===== src/rtl/fetch_align_if.sv =====
// Memory-fetch, redirect and decode-side signals of the instruction aligner.
// Signal prefixes are from the aligner's point of view (slave modport).
interface fetch_align_if;
   logic        O_memreq;
   logic [31:0] O_memaddr;
   logic        I_memack;
   logic [31:0] I_memdata;
   logic        I_redirect;
   logic [31:0] I_redirectpc;
   logic        O_valid;
   logic        I_ready;
   logic [31:0] O_instr;
   logic [31:0] O_pc;

   modport slave (
      output O_memreq, O_memaddr, O_valid, O_instr, O_pc,
      input  I_memack, I_memdata, I_redirect, I_redirectpc, I_ready
   );

   modport master (
      input  O_memreq, O_memaddr, O_valid, O_instr, O_pc,
      output I_memack, I_memdata, I_redirect, I_redirectpc, I_ready
   );
endinterface


===== src/rtl/fetch_align.sv =====
// Splits word-aligned fetches into halfwords and presents one RV32I/RV32C instruction
// per handshake, including 32-bit instructions straddling a word boundary.
module fetch_align #(
   parameter logic [31:0] RESET_PC = 32'h0000_0000
) (
   input logic          I_clk,
   input logic          I_rst,
   fetch_align_if.slave bus
);
   typedef enum logic {S_ALIGNED = 1'b0, S_SKIP = 1'b1} state_t;

   state_t      state_q, state_d;
   logic [15:0] hw_q [3];
   logic [15:0] hw_d [3];
   logic [15:0] shifted [3];
   logic [1:0]  count_q, count_d;
   logic [31:0] pc_q, pc_d;
   logic [31:0] fpc_q, fpc_d;

   logic        is32, valid, memreq, xfer, consume;
   logic [1:0]  consumed, remain, appended;
   logic [15:0] app_first, app_second;

   assign is32     = (hw_q[0][1:0] == 2'b11);
   assign valid    = ((count_q >= 2'd1) && !is32) || (count_q >= 2'd2);
   assign memreq   = !I_rst && (count_q <= 2'd1);
   assign xfer     = memreq && bus.I_memack;
   assign consume  = valid && bus.I_ready;
   assign consumed = !consume ? 2'd0 : (is32 ? 2'd2 : 2'd1);
   assign remain   = count_q - consumed;

   always_ff @(posedge I_clk) begin
      if (I_rst) begin
         state_q <= RESET_PC[1] ? S_SKIP : S_ALIGNED;
      end else begin
         state_q <= state_d;
      end
   end

   always_comb begin
      state_d = state_q;
      if (bus.I_redirect) begin
         state_d = bus.I_redirectpc[1] ? S_SKIP : S_ALIGNED;
      end else if (xfer) begin
         state_d = S_ALIGNED;
      end
   end

   // A fetch after an odd-halfword target only keeps the upper half of the word.
   always_comb begin
      appended   = 2'd0;
      app_first  = bus.I_memdata[15:0];
      app_second = bus.I_memdata[31:16];
      case (state_q)
         S_ALIGNED: appended = xfer ? 2'd2 : 2'd0;
         S_SKIP: begin
            appended  = xfer ? 2'd1 : 2'd0;
            app_first = bus.I_memdata[31:16];
         end
         default: appended = 2'd0;
      endcase
   end

   always_comb begin
      shifted[0] = hw_q[0];
      shifted[1] = hw_q[1];
      shifted[2] = hw_q[2];
      if (consumed == 2'd1) begin
         shifted[0] = hw_q[1];
         shifted[1] = hw_q[2];
      end else if (consumed == 2'd2) begin
         shifted[0] = hw_q[2];
      end
   end

   // New halfwords land right after whatever survives the consume.
   generate
      for (genvar gi = 0; gi < 3; gi++) begin : g_slot
         assign hw_d[gi] = (xfer && (remain == 2'(gi)))                             ? app_first  :
                           (xfer && (appended == 2'd2) && (remain + 2'd1 == 2'(gi))) ? app_second :
                                                                                       shifted[gi];
      end
   endgenerate

   always_comb begin
      count_d = remain + appended;
      pc_d    = consume ? (pc_q + (is32 ? 32'd4 : 32'd2)) : pc_q;
      fpc_d   = xfer ? (fpc_q + 32'd4) : fpc_q;
      if (bus.I_redirect) begin
         count_d = 2'd0;
         pc_d    = bus.I_redirectpc & ~32'h1;
         fpc_d   = bus.I_redirectpc & ~32'h3;
      end
   end

   always_ff @(posedge I_clk) begin
      if (I_rst) begin
         count_q <= 2'd0;
         pc_q    <= RESET_PC;
         fpc_q   <= RESET_PC & ~32'h3;
         for (int i = 0; i < 3; i++) begin
            hw_q[i] <= 16'h0000;
         end
      end else begin
         count_q <= count_d;
         pc_q    <= pc_d;
         fpc_q   <= fpc_d;
         for (int i = 0; i < 3; i++) begin
            hw_q[i] <= hw_d[i];
         end
      end
   end

   assign bus.O_memreq  = memreq;
   assign bus.O_memaddr = fpc_q;
   assign bus.O_valid   = valid;
   assign bus.O_pc      = pc_q;
   assign bus.O_instr   = is32 ? {hw_q[1], hw_q[0]} : {16'h0000, hw_q[0]};
endmodule

===== src/flat_wrapper.sv =====
// flat-port wrapper written by rule: the top's interface ports become plain ports
module fetch_align_flat 
#(
   parameter logic [31:0] RESET_PC = 32'h0000_0000
)
  (I_clk, I_rst, bus_O_memreq, bus_O_memaddr, bus_O_valid, bus_O_instr, bus_O_pc, bus_I_memack, bus_I_memdata, bus_I_redirect, bus_I_redirectpc, bus_I_ready);
  fetch_align_if bus_i ();
  input logic I_clk;
  input logic I_rst;
  output wire logic [$bits(bus_i.O_memreq)-1:0] bus_O_memreq;
  output wire logic [$bits(bus_i.O_memaddr)-1:0] bus_O_memaddr;
  output wire logic [$bits(bus_i.O_valid)-1:0] bus_O_valid;
  output wire logic [$bits(bus_i.O_instr)-1:0] bus_O_instr;
  output wire logic [$bits(bus_i.O_pc)-1:0] bus_O_pc;
  input wire logic [$bits(bus_i.I_memack)-1:0] bus_I_memack;
  input wire logic [$bits(bus_i.I_memdata)-1:0] bus_I_memdata;
  input wire logic [$bits(bus_i.I_redirect)-1:0] bus_I_redirect;
  input wire logic [$bits(bus_i.I_redirectpc)-1:0] bus_I_redirectpc;
  input wire logic [$bits(bus_i.I_ready)-1:0] bus_I_ready;
  assign bus_O_memreq = bus_i.O_memreq;
  assign bus_O_memaddr = bus_i.O_memaddr;
  assign bus_O_valid = bus_i.O_valid;
  assign bus_O_instr = bus_i.O_instr;
  assign bus_O_pc = bus_i.O_pc;
  assign bus_i.I_memack = bus_I_memack;
  assign bus_i.I_memdata = bus_I_memdata;
  assign bus_i.I_redirect = bus_I_redirect;
  assign bus_i.I_redirectpc = bus_I_redirectpc;
  assign bus_i.I_ready = bus_I_ready;
  fetch_align #(.RESET_PC(RESET_PC)) u_core (.I_clk(I_clk), .I_rst(I_rst), .bus(bus_i));
endmodule

===== config.mk =====
export PLATFORM = asap7
export DESIGN_NAME = fetch_align_flat
export DESIGN_NICKNAME = d
export VERILOG_FILES = /design/src/rtl/fetch_align_if.sv /design/src/rtl/fetch_align.sv /design/src/flat_wrapper.sv
export SDC_FILE = /design/constraint.sdc
export NUM_CORES = 1
export LEC_CHECK = 0
export BUFFER_PORTS_ARGS = -buffer_cell BUFx2_ASAP7_75t_R
export CAP_MARGIN = 20
export CORE_ASPECT_RATIO = 0.7
export CORE_MARGIN = 1.2
export CORE_UTILIZATION = 40
export CORNER = BC
export DETAILED_ROUTE_END_ITERATION = 6
export HOLD_SLACK_MARGIN = 8.0
export PLACE_DENSITY = 0.63
export SETUP_SLACK_MARGIN = 20.0
export SYNTH_ARGS = -nofsm -noshare
export SYNTH_HDL_FRONTEND = slang
export SYNTH_SLANG_ARGS = --single-unit

===== constraint.sdc =====
# times in ps, capacitances in fF
create_clock -name I_clk -period 309 [get_ports I_clk]
set_input_delay 15.45 -clock I_clk [delete_from_list [all_inputs] [get_ports I_clk]]
set_output_delay 15.45 -clock I_clk [all_outputs]
set_load 1 [all_outputs]

## After elaboration in Yosys (flattened, before gate mapping)

Memory sizes are Yosys's and may differ from the RTL's.
Index checks and enable logic that the tools add are counted.

| storage, ports and cells | value |
|---|---|
| bits in registers | 67 |
| latch bits | 0 |
| memory bits (writable) | 48 |
| ROM bits | 0 |
| input port bits | 69 |
| output and inout bits | 98 |
| word-level logic and storage cells | 76 |
| memories kept | 1 |

Memory list:

| memory | depth | width | read ports | clocked after memory_dff | wr ports | RTL line | RTL |
|---|---|---|---|---|---|---|---|
| u_core.hw_q | 3 | 16 | 3 | 0 | 3 | fetch_align.sv:13 | `logic [15:0] hw_q [3];` |

| cells by class | value |
|---|---|
| $add $sub $neg | 5 |
| $mul | 0 |
| divide/modulo/power cells | 0 |
| magnitude comparators | 3 |
| eq/ne operators | 8 |
| shifts and indexed selects | 0 |
| multiplexer cells | 30 |
| bitwise gates (word level) | 4 |
| reduce and logical (&&, ||, !) cells | 19 |

Operators by type and width:

| operator | count |
|---|---|
| $mux 16 | 13 |
| $mux 32 | 5 |
| $add 32x3->32 const B | 1 |
| $add 32x32->32 | 1 |
| $logic_and 1x1->1 | 11 |
| $eq 2x2->1 const B | 5 |
| $mux 1 | 7 |
| $eq 2x1->1 const B | 3 |
| $mux 2 | 3 |
| $logic_not 2->1 | 2 |
| $pmux 2 s2 | 1 |
| $reduce_bool 2->1 | 2 |
| $mux 3 | 1 |
| $or 1x1->1 | 3 |
| $add 2x1->2 const B | 1 |
| $add 2x2->2 | 1 |
| $ge 2x1->1 const B | 1 |
| $ge 2x2->1 const B | 1 |
| $le 2x1->1 const B | 1 |
| $logic_not 1->1 | 2 |
| $reduce_or 2->1 | 1 |
| $sub 2x2->2 | 1 |
| $logic_or 1x1->1 | 1 |
| $not 1->1 | 1 |

## Depth between registers and ports, before layout

Gate-level depths: netlist of run 1.
An unclocked memory read counts as a cell.

| logic depth | value |
|---|---|
| word-level depth | 14 |
| depth in mapped cells | 10 |
| gate-level depth less buffers | 7 |

## Worst setup path before layout of run 1

Ideal clock, no wire load.

| timing path | value |
|---|---|
| path kind | reg2reg |
| from | reg u_core.pc_q[5] (netlist: u_core.bus.O_pc[5]) |
| to | reg u_core.pc_q[23] (netlist: u_core.bus.O_pc[23]) |
| setup time | 14.0 ps |
| arrival time | 238.8 ps |
| data required time | 295.0 ps |
| slack | 56.3 ps |
| stages on the path, launching flop included | 9 |
| path buffers | 2 |
| period minus slack after synthesis | 252.7 ps |
| cell sequence | DFFHQNx1 > OR4x1 > OR3x1 > BUFx6f > OR3x2 > OR4x1 > BUFx6f > OR5x1 > NAND3x1 |

| on the way | value |
|---|---|
| longest elaborated chain between the ends | 3 |

RTL lines:

| element | RTL line | RTL |
|---|---|---|
| start, declared | fetch_align.sv:17 | `logic [31:0] pc_q, pc_d;` |
| start signal, assigned | fetch_align.sv:106 | `pc_q <= pc_d;` |
| $add 32x32->32 | fetch_align.sv:87 | `pc_d = consume ? (pc_q + (is32 ? 32'd4 : 32'd2)) : pc_q;` |
| $mux 32 | fetch_align.sv:87 |  |
| $mux 32 | fetch_align.sv:89 | `if (bus.I_redirect) begin` |

No other way between the ends. The select of a mux whose other input is x is not followed.
A chain may end at the register's enable or synchronous reset.

==> results by group, run 1 <==
Drt
  – Initial DRC Count: 171
  – Routed WL per cell: 2.24 um
  – Vias per Instance: 7.26
  – WL M4: 296 um
  – Via count: 9,148
  – Routed Antenna Nets: 0
  – Initial DRT Pass Iterations: 4
  – M3 Wirelength: 1210 um
  – DR top layer: M5
  – Wl on M2: 1220 um
  – Total wire length: 2820 um
  – Drt drc: 0

Timing
  – Max-slew violation count: 0
  – RSZ-0062 raised after global routing: false
  – Skew final: 6.37 ps
  – Fmax: 3780 MHz
  – Fin. Hold Viols: 0
  – Final min period: 264 ps
  – Headroom to the max-slew limit: 64.9%
  – Least-Margin Pin Slew: 112 ps
  – Final Cycle Share: 85.6%
  – Setup tns final: 0 ps
  – Setup violators final: 0

Worst setup path
  – Critical Path Start Type: register
  – Endpoint class of the critical path: register
  – Worst EP required: 351 ps
  – Worst setup path class: register to register
  – Number of cells on the worst reg-to-reg path: 7
  – FF-to-FF setup slack: 45 ps
  – CP Max Fanout: 12
  – Worst endpoint data arrival time: 307 ps

Yosys
  – Mean Syn Cell Area: 0.118 um2
  – Number of synthesis warnings: 2
  – Post-synthesis cell count: 886
  – Most used DFF post-synth: DFFHQNx1
  – Synthesized cell area: 104 um2
  – Post-synthesis sequential area ratio: 31.3%
  – Post-synth ARST share: 0%
  – Yosys cell types: 31
  – Yosys reg bits: 112

Clock network
  – Clock Sinks: 112
  – Resized Gates After CTS: 0
  – Clock transition at the registers of the reported paths: 29 ps
  – Post-CTS Setup Bufs: 0
  – H-tree level count: 3
  – Root Driver: BUFx4
  – Clk Latency, worst-skew pair: 54 ps
  – CTS tree: built
  – Clock buffer depth: 2
  – Hold_buf cts: 151
  – TritonCTS buffer count: 9

Floorplanning
  – Ports: 167
  – Die footprint: 346 um2
  – Die Span Y: 15.9 um
  – Std-Cell Core Area: 254 um2
  – Chip Width: 21.7 um
  – Initial Util: 41.1%
  – Cell Rows: 49

Cells and area
  – Post-route design area: 128 um2
  – Layout fillers: 1,430
  – Most common cell after layout, fill and taps aside: BUFx2
  – Commonest cells after routing, fill and taps aside: BUFx2, DFFHQNx1, INVx1
  – Area Overhead vs Synth: 22.8%
  – Layout cell share with drive strength beyond 1: 48.8%
  – Core Util, Final: 50.4%
  – Post-layout net count: 1,226
  – # diodes: 0

Pwr
  – P per Cell Area: 9610 mW/mm2
  – Tot Pwr: 1.23 mW
  – Worst IR Drop VDD: 0.00371 V
  – P_leak: 79.7 nW

Global route
  – Largest net degree at the start of global routing: 51
  – Grt total ovfl: 0
  – Vias in the first global route: 7,982
  – Total global-route track usage: 9.51%
  – First-pass GRT wire length: 4210 um

Worst hold path
  – HP Class: primary input to register
  – Hold depth: 5

Run status
  – Status: complete, no violations

Place
  – Hpwl dp: 1980 um
  – GPL Wtd Cong: 0.560
  – Placed cell area: 115 um2
  – Port buffer count: 162

Run
  – Max Cap Viol: 0
[through the flow]
step	std cells	worst slack [ps]	hold slack, ps
after floorplan	888	56.3	19.2
after global placement	1089	53.5	33.0
after detailed placement	1089	47.4	32.6
after CTS	1256	45.2	8.22
after global routing	1260	36.6	8.02
final	1260	44.6	9.25
[registers in the layout, summed over array words and instances, names as in the netlist]
name,count
u_core.bus.O_memaddr,30
u_core.bus.O_pc,31
u_core.count_q,2
u_core.hw_q,48
u_core.state_q,1
[layer usage]
metal	vias to the layer above	track usage [%]
M1	3549	-
M2	4904	23.8
M3	592	17.0
M4	103	3.53
M5	0	1.94
M6	0	0
M7	-	0
[critical path: stages (launching register included)]
cell and delay [ps]:
DFFHQNx1 52, NOR2x1 16, OA21x2 30, INVx2 16, NAND2x1 31, OR4x1 52, OR5x1 40, NAND3x1 14
[report_power, final]
group	switching (mW)	leakage, nW	internal [mW]
Sequential	0.0348	18.2	0.579
Clock	0.211	1.27	0.0956
Combinational	0.142	60.2	0.168
[cell usage after synthesis (16+ instances only)]
| library cell | count | area [um2] |
|---|---|---|
| NAND2x1 | 75 | 6.56 |
| OAI21x1 | 24 | 2.80 |
| NOR2x1 | 54 | 4.72 |
| AO21x1 | 72 | 6.30 |
| OR4x1 | 28 | 2.86 |
| OR2x2 | 26 | 2.27 |
| AND2x2 | 73 | 6.39 |
| AO32x1 | 21 | 2.45 |
| DFFHQNx1 | 112 | 32.7 |
| AOI211x1 | 16 | 2.80 |
| INVx1 | 95 | 4.16 |
| BUFx2 | 75 | 5.47 |
| OA21x2 | 33 | 3.37 |
| XNOR2x2 | 31 | 4.97 |
| OA211x2 | 48 | 5.60 |
| OR3x1 | 39 | 3.41 |
[kinds of logic (layout without fill, tap and decap cells)]
group	Yosys count	count (layout)	synth area share, %
buf+inv	173	447	9.55
xor+xnor	31	31	4.76
flops	112	112	31.3
compound gates	237	237	25.4
other cells	1	3	0.0419
simple gates	332	332	29.0
[cell type report]
cell class	count	area, um2	share of cell area [%]
Inverter	96	4.21	3.29
Sequential cell	112	32.7	25.5
Tie cell	3	0.131	0.102
Timing Repair Buffer	335	24.7	19.3
Clock inverter	5	0.802	0.625
Clock buffer	11	1.06	0.830
Tap cell	98	2.86	2.23
Multi-Input combinational cell	600	61.7	48.2
[worst paths after layout]
path	from	endpoint
setup / recovery	u_core.hw_q[0][0]	u_core.bus.O_pc[23]
hold / removal	bus_I_redirectpc[14]	u_core.bus.O_memaddr[14]
setup reg to reg	u_core.hw_q[0][0]	u_core.bus.O_pc[23]
hold reg to reg	u_core.hw_q[0][20]	u_core.hw_q[0][20]
(Power assumes the default switching activity.)
==> inputs of run 2 (changes only) <==
--- a/config.mk
+++ b/config.mk
@@ -6,14 +6,16 @@
 export NUM_CORES = 1
 export LEC_CHECK = 0
 export BUFFER_PORTS_ARGS = -buffer_cell BUFx2_ASAP7_75t_R
-export CAP_MARGIN = 20
+export CELL_PAD_IN_SITES_DETAIL_PLACEMENT = 2
+export CELL_PAD_IN_SITES_GLOBAL_PLACEMENT = 2
 export CORE_ASPECT_RATIO = 0.7
 export CORE_MARGIN = 1.2
-export CORE_UTILIZATION = 40
+export CORE_UTILIZATION = 35
 export CORNER = BC
 export DETAILED_ROUTE_END_ITERATION = 6
 export HOLD_SLACK_MARGIN = 8.0
-export PLACE_DENSITY = 0.63
+export MAX_ROUTING_LAYER = M5
+export PLACE_DENSITY = 0.82
 export SETUP_SLACK_MARGIN = 20.0
 export SYNTH_ARGS = -nofsm -noshare
 export SYNTH_HDL_FRONTEND = slang
==> results by group, run 2 (synthesis gave the netlist of run 1 again) <==
Run status
  – Status: complete, no violations

Timing
  – Final min period: 267 ps
  – RSZ-0062 raised after global routing: false
  – Least-Margin Pin Slew: 200 ps
  – Fmax: 3750 MHz
  – Skew final: 5.47 ps
  – Setup tns final: 0 ps
  – Headroom to the max-slew limit: 37.5%
  – Fin worst setup slack: 42.0 ps
  – Final Cycle Share: 86.4%
  – Setup violators final: 0
  – Fin. Hold Viols: 0
  – Max-slew violation count: 0

Global route
  – Grt total ovfl: 0
  – First-pass GRT wire length: 5060 um
  – Total global-route track usage: 13.3%
  – Largest net degree at the start of global routing: 74
  – Vias in the first global route: 9,034

Worst hold path
  – Hold path start: bus_I_redirectpc[1]
  – Hold depth: 6
  – HP Class: primary input to register

Place
  – DP Worst Slack: 45.5 ps
  – Hpwl dp: 2230 um
  – Port buffer count: 162
  – GPL Wtd Cong: 0.610
  – Placed cell area: 115 um2

Worst setup path
  – Worst endpoint data arrival time: 309 ps
  – WP buf/inv: 1
  – Critical Path Start Type: register
  – CP max stage cell: OR4x1
  – Endpoint class of the critical path: register
  – Critical path cell sequence: NOR2x1 -> OA21x2 -> INVx2 -> NAND2x1 -> OR4x1 -> OR5x1 -> NAND3x1
  – CP startpoint: u_core.hw_q[0][0]
  – Reg-to-Reg Start: u_core.hw_q[0][0]
  – Worst EP required: 351 ps
  – CP Max Fanout: 13
  – Levels on crit path: 7
  – Worst setup path class: register to register
  – Crit path largest cell delay: 53 ps
  – Crit path max-delay family: simple AND/OR/NAND/NOR gates
  – Number of cells on the worst reg-to-reg path: 7

Drt
  – M3 Wirelength: 1530 um
  – Routed Antenna Nets: 0
  – DR top layer: M5
  – Wl on M2: 1430 um
  – Initial DRT Pass Iterations: 4
  – Routed WL per cell: 2.63 um
  – Vias per Instance: 7.32
  – Via count: 9,236
  – WL M4: 233 um
  – Initial DRC Count: 214
  – Total wire length: 3310 um
  – Drt drc: 0

Floorplanning
  – Initial Util: 36.1%
  – Die footprint: 388 um2
  – Cell Rows: 52
  – Ports: 167
  – Die Span Y: 16.9 um
  – Std-Cell Core Area: 289 um2
  – Chip Width: 23.0 um

Clock network
  – TritonCTS buffer count: 9
  – Clock buffer depth: 2
  – Clock transition at the registers of the reported paths: 27 ps
  – Root Driver: BUFx4
  – Post-CTS Setup Bufs: 0
  – Clk Latency, worst-skew pair: 54 ps
  – Clock Sinks: 112
  – H-tree level count: 3
  – CTS tree: built

Cells and area
  – Commonest cells after routing, fill and taps aside: BUFx2, DFFHQNx1, INVx1
  – Post-layout net count: 1,221
  – Layout fillers: 1,999
  – Area Overhead vs Synth: 23.4%
  – # diodes: 0
  – Most common cell after layout, fill and taps aside: BUFx2
  – Max FFs per register: 48
  – Post-route design area: 129 um2
  – Largest Register: u_core.hw_q
  – Layout cell share with drive strength beyond 1: 48.6%

Run
  – Max Cap Viol: 0

Pwr
  – Worst IR Drop VDD: 0.00424 V
  – P_leak: 80.6 nW
  – P per Cell Area: 10,300 mW/mm2
-- run 2: cell types whose count changed in the layout (fill, tap and decap cells not counted), moves of 2 or more --
cell | before | now
BUFx3 | 17 | 13
BUFx2 | 319 | 314
BUFx24 | 0 | 2
INVx6 | 2 | 0
BUFx6f | 1 | 3
INVx3 | 0 | 2
-- run 2: worst paths after layout --
kind                         end  slack (ps)
min reg2reg   u_core.hw_q[0][17]          51
max reg2reg  u_core.bus.O_pc[23]          42
max          u_core.bus.O_pc[23]          42
min               u_core.state_q          10
-- run 2: layer usage --
metal,global-route usage [%],up-vias
M7,-,-
M6,-,0
M5,2.52,0
M4,2.49,126
M3,20.0,493
M2,24.8,5078
M1,-,3539
-- run 2: cell type report --
type	count	area, um2	share of cell area, %
Multi-Input combinational cell	600	61.7	47.9
Sequential cell	112	32.7	25.3
Timing Repair Buffer	330	24.5	19.0
Inverter	96	4.21	3.27
Tap cell	104	3.03	2.35
Clock buffer	13	2.14	1.66
Clock inverter	3	0.496	0.385
Tie cell	3	0.131	0.102
-- run 2: worst register-to-register path, delay by kind of cell, from the launching register on --
family                 cells  stage delay (ps)
buffers and inverters      1               16
flip-flops                 1               52
AO/OA/AOI/OAI              1               30
AND/OR/NAND/NOR            5              159
-- run 2: where the power goes --
part / internal, mW / leakage (nW) / switching, mW
logic: 0.168 / 60.3 / 0.148
registers: 0.579 / 18.2 / 0.0356
clock network: 0.193 / 2.13 / 0.205
-- run 2: what timing repair did --
action,CTS,global route
endpoints found under the hold margin,111,0
hold buffers,152,0
gates resized for setup,0,0
-- run 2: through the flow --
step	total power, mW	cells	hold slack, ps	utilization, %
finish	1.33	1261	10.5	44.6
global route	1.36	1261	8.76	44.6
CTS	1.33	1261	8.14	44.6
detailed placement	0.910	1093	33.8	39.9
global placement	0.907	1093	33.7	39.9
floorplan	0.838	888	19.2	-
==> inputs of run 3 (changes only) <==
--- a/config.mk
+++ b/config.mk
@@ -17,6 +17,7 @@
 export MAX_ROUTING_LAYER = M5
 export PLACE_DENSITY = 0.82
 export SETUP_SLACK_MARGIN = 20.0
+export SLEW_MARGIN = 0
 export SYNTH_ARGS = -nofsm -noshare
 export SYNTH_HDL_FRONTEND = slang
 export SYNTH_SLANG_ARGS = --single-unit
==> constraint.sdc (replaced) <==
# times in ps, capacitances in fF
create_clock -name I_clk -period 285 [get_ports I_clk]
set_input_delay 14.25 -clock I_clk [delete_from_list [all_inputs] [get_ports I_clk]]
set_output_delay 14.25 -clock I_clk [all_outputs]
set_load 1 [all_outputs]
==> results by group, run 3 (synthesis gave the netlist of run 1 again) <==
Floorplanning
  – Initial Util: 36.1%
  – Die footprint: 388 um2
  – Ports: 167
  – Chip Width: 23.0 um
  – Die Span Y: 16.9 um
  – Cell Rows: 52
  – Std-Cell Core Area: 289 um2

Global route
  – Vias in the first global route: 9,046
  – Total global-route track usage: 13.6%
  – Largest net degree at the start of global routing: 74
  – First-pass GRT wire length: 5160 um
  – Grt total ovfl: 0

Clock network
  – Post-CTS Setup Bufs: 0
  – Clock Sinks: 112
  – Clock transition at the registers of the reported paths: 27 ps
  – Clock buffer depth: 2
  – Clk Latency, worst-skew pair: 54 ps
  – CTS tree: built
  – Root Driver: BUFx4
  – TritonCTS buffer count: 9
  – H-tree level count: 3

Place
  – Hpwl dp: 2280 um
  – Dpl cells: 1,096
  – GPL Wtd Cong: 0.610
  – DP Worst Slack: 30.9 ps
  – Port buffer count: 162
  – Placed cell area: 115 um2

Pwr
  – P_leak: 81.4 nW
  – Tot Pwr: 1.39 mW
  – Worst IR Drop VDD: 0.00426 V
  – P per Cell Area: 10,700 mW/mm2

Cells and area
  – Commonest cells after routing, fill and taps aside: BUFx2, DFFHQNx1, INVx1
  – Area Overhead vs Synth: 24.4%
  – Largest Register: u_core.hw_q
  – # diodes: 0
  – Cell Count, Final, Fillers Out: 1,279
  – Post-route design area: 130 um2
  – Max FFs per register: 48
  – Layout cell share with drive strength beyond 1: 49.4%
  – Most common cell after layout, fill and taps aside: BUFx2
  – Core Util, Final: 45.0%
  – Post-layout net count: 1,239

Worst hold path
  – Hold path start: bus_I_redirect
  – HP Class: primary input to register
  – Hold depth: 3
  – Worst Hold End: u_core.bus.O_pc[22]

Timing
  – Fin worst setup slack: 27.4 ps
  – Final min period: 258 ps
  – Setup tns final: 0 ps
  – Hold Slack: 10.1 ps
  – Least-Margin Pin Slew: 120 ps
  – Setup violators final: 0
  – Max-slew violation count: 0
  – Fmax: 3880 MHz
  – Skew final: 5.40 ps
  – Fin. Hold Viols: 0
  – Headroom to the max-slew limit: 62.4%
  – RSZ-0062 raised after global routing: false
  – Final Cycle Share: 90.4%

Drt
  – Vias per Instance: 7.39
  – Routed Antenna Nets: 0
  – Drt drc: 0
  – Routed WL per cell: 2.67 um
  – Initial DRC Count: 152
  – Via count: 9,449
  – Initial DRT Pass Iterations: 4
  – Total wire length: 3420 um

Worst setup path
  – Worst setup path class: register to register
  – Number of cells on the worst reg-to-reg path: 6
  – Crit path largest cell delay: 51 ps
  – Worst endpoint data arrival time: 301 ps
  – Critical path cell sequence: OR4x1 -> OR3x1 -> OR3x2 -> OR4x1 -> OR5x1 -> NAND3x1
  – Endpoint class of the critical path: register
  – Worst flop-to-flop path endpoint: u_core.bus.O_pc[23]
  – Reg-to-Reg Start: u_core.bus.O_pc[5]
  – CP Max Fanout: 7
  – CP max stage cell: DFFHQNx1
  – Crit path top cell by count: OR4x1
  – Worst EP required: 328 ps
  – FF-to-FF setup slack: 27 ps
  – Critical Path Start Type: register

Run
  – Max Cap Viol: 0

Run status
  – Status: complete, no violations
## run 3: cell types whose count changed in the layout (fill, tap and decap cells not counted)
cell | previous run | this run
BUFx4f | 1 | 0
BUFx2 | 314 | 329
BUFx24 | 2 | 1
BUFx6f | 3 | 4
CKINVDCx6p67 | 1 | 0
INVx3 | 2 | 4
BUFx3 | 13 | 15
CKINVDCx5p33 | 0 | 1
## run 3: worst max path at each step
stage / startpoint / endpoint / slack, ps / cells after the start
detailed placement: u_core.bus.O_pc[5] / u_core.bus.O_pc[23] / 31 / 6
CTS: u_core.bus.O_pc[5] / u_core.bus.O_pc[23] / 28 / 6
global placement: u_core.bus.O_pc[5] / u_core.bus.O_pc[23] / 31 / 6
floorplan: u_core.bus.O_pc[5] / u_core.bus.O_pc[23] / 32 / 8
finish: u_core.bus.O_pc[5] / u_core.bus.O_pc[23] / 27 / 6
global route: u_core.hw_q[0][0] / u_core.bus.O_pc[23] / 21 / 7
## run 3: timing repair
action,4_1_cts,5_1_grt
gates resized for setup,0,0
hold buffers,167,0
hold endpoints to repair,111,0
## run 3: worst max-delay path: cells and delay by family, from the launching register on
family / cells / cell delay, ps
DFF: 1 / 51
and+or+nand+nor: 6 / 195
## run 3: routing by layer
layer  vias to the layer above  wire length [um]  global-route usage (%)
M7                           -                 0                       -
M6                           0                 0                       -
M5                           0               130                    2.65
M4                         114               253                    2.59
M3                         521              1550                    20.1
M2                        5239              1480                    25.7
M1                        3575                 -                       -
## run 3: power by group
| part | total, mW | leakage [nW] | internal, mW | switching [mW] |
|---|---|---|---|---|
| clock | 0.380 | 1.66 | 0.158 | 0.222 |
| sequential | 0.667 | 18.2 | 0.628 | 0.0391 |
| combinational | 0.347 | 61.5 | 0.184 | 0.163 |
| total | 1.39 | 81.4 | 0.970 | 0.424 |
## run 3: final cells by class
type                       instances  area (um2)
clock buffer                      11        1.59
clock inverter                     5       0.612
fill                            1980         159
inverter                          96        4.21
multi-input combinational        600        61.7
sequential                       112        32.7
tap                              104        3.03
tie                                3       0.131
timing repair buffer             348        25.9
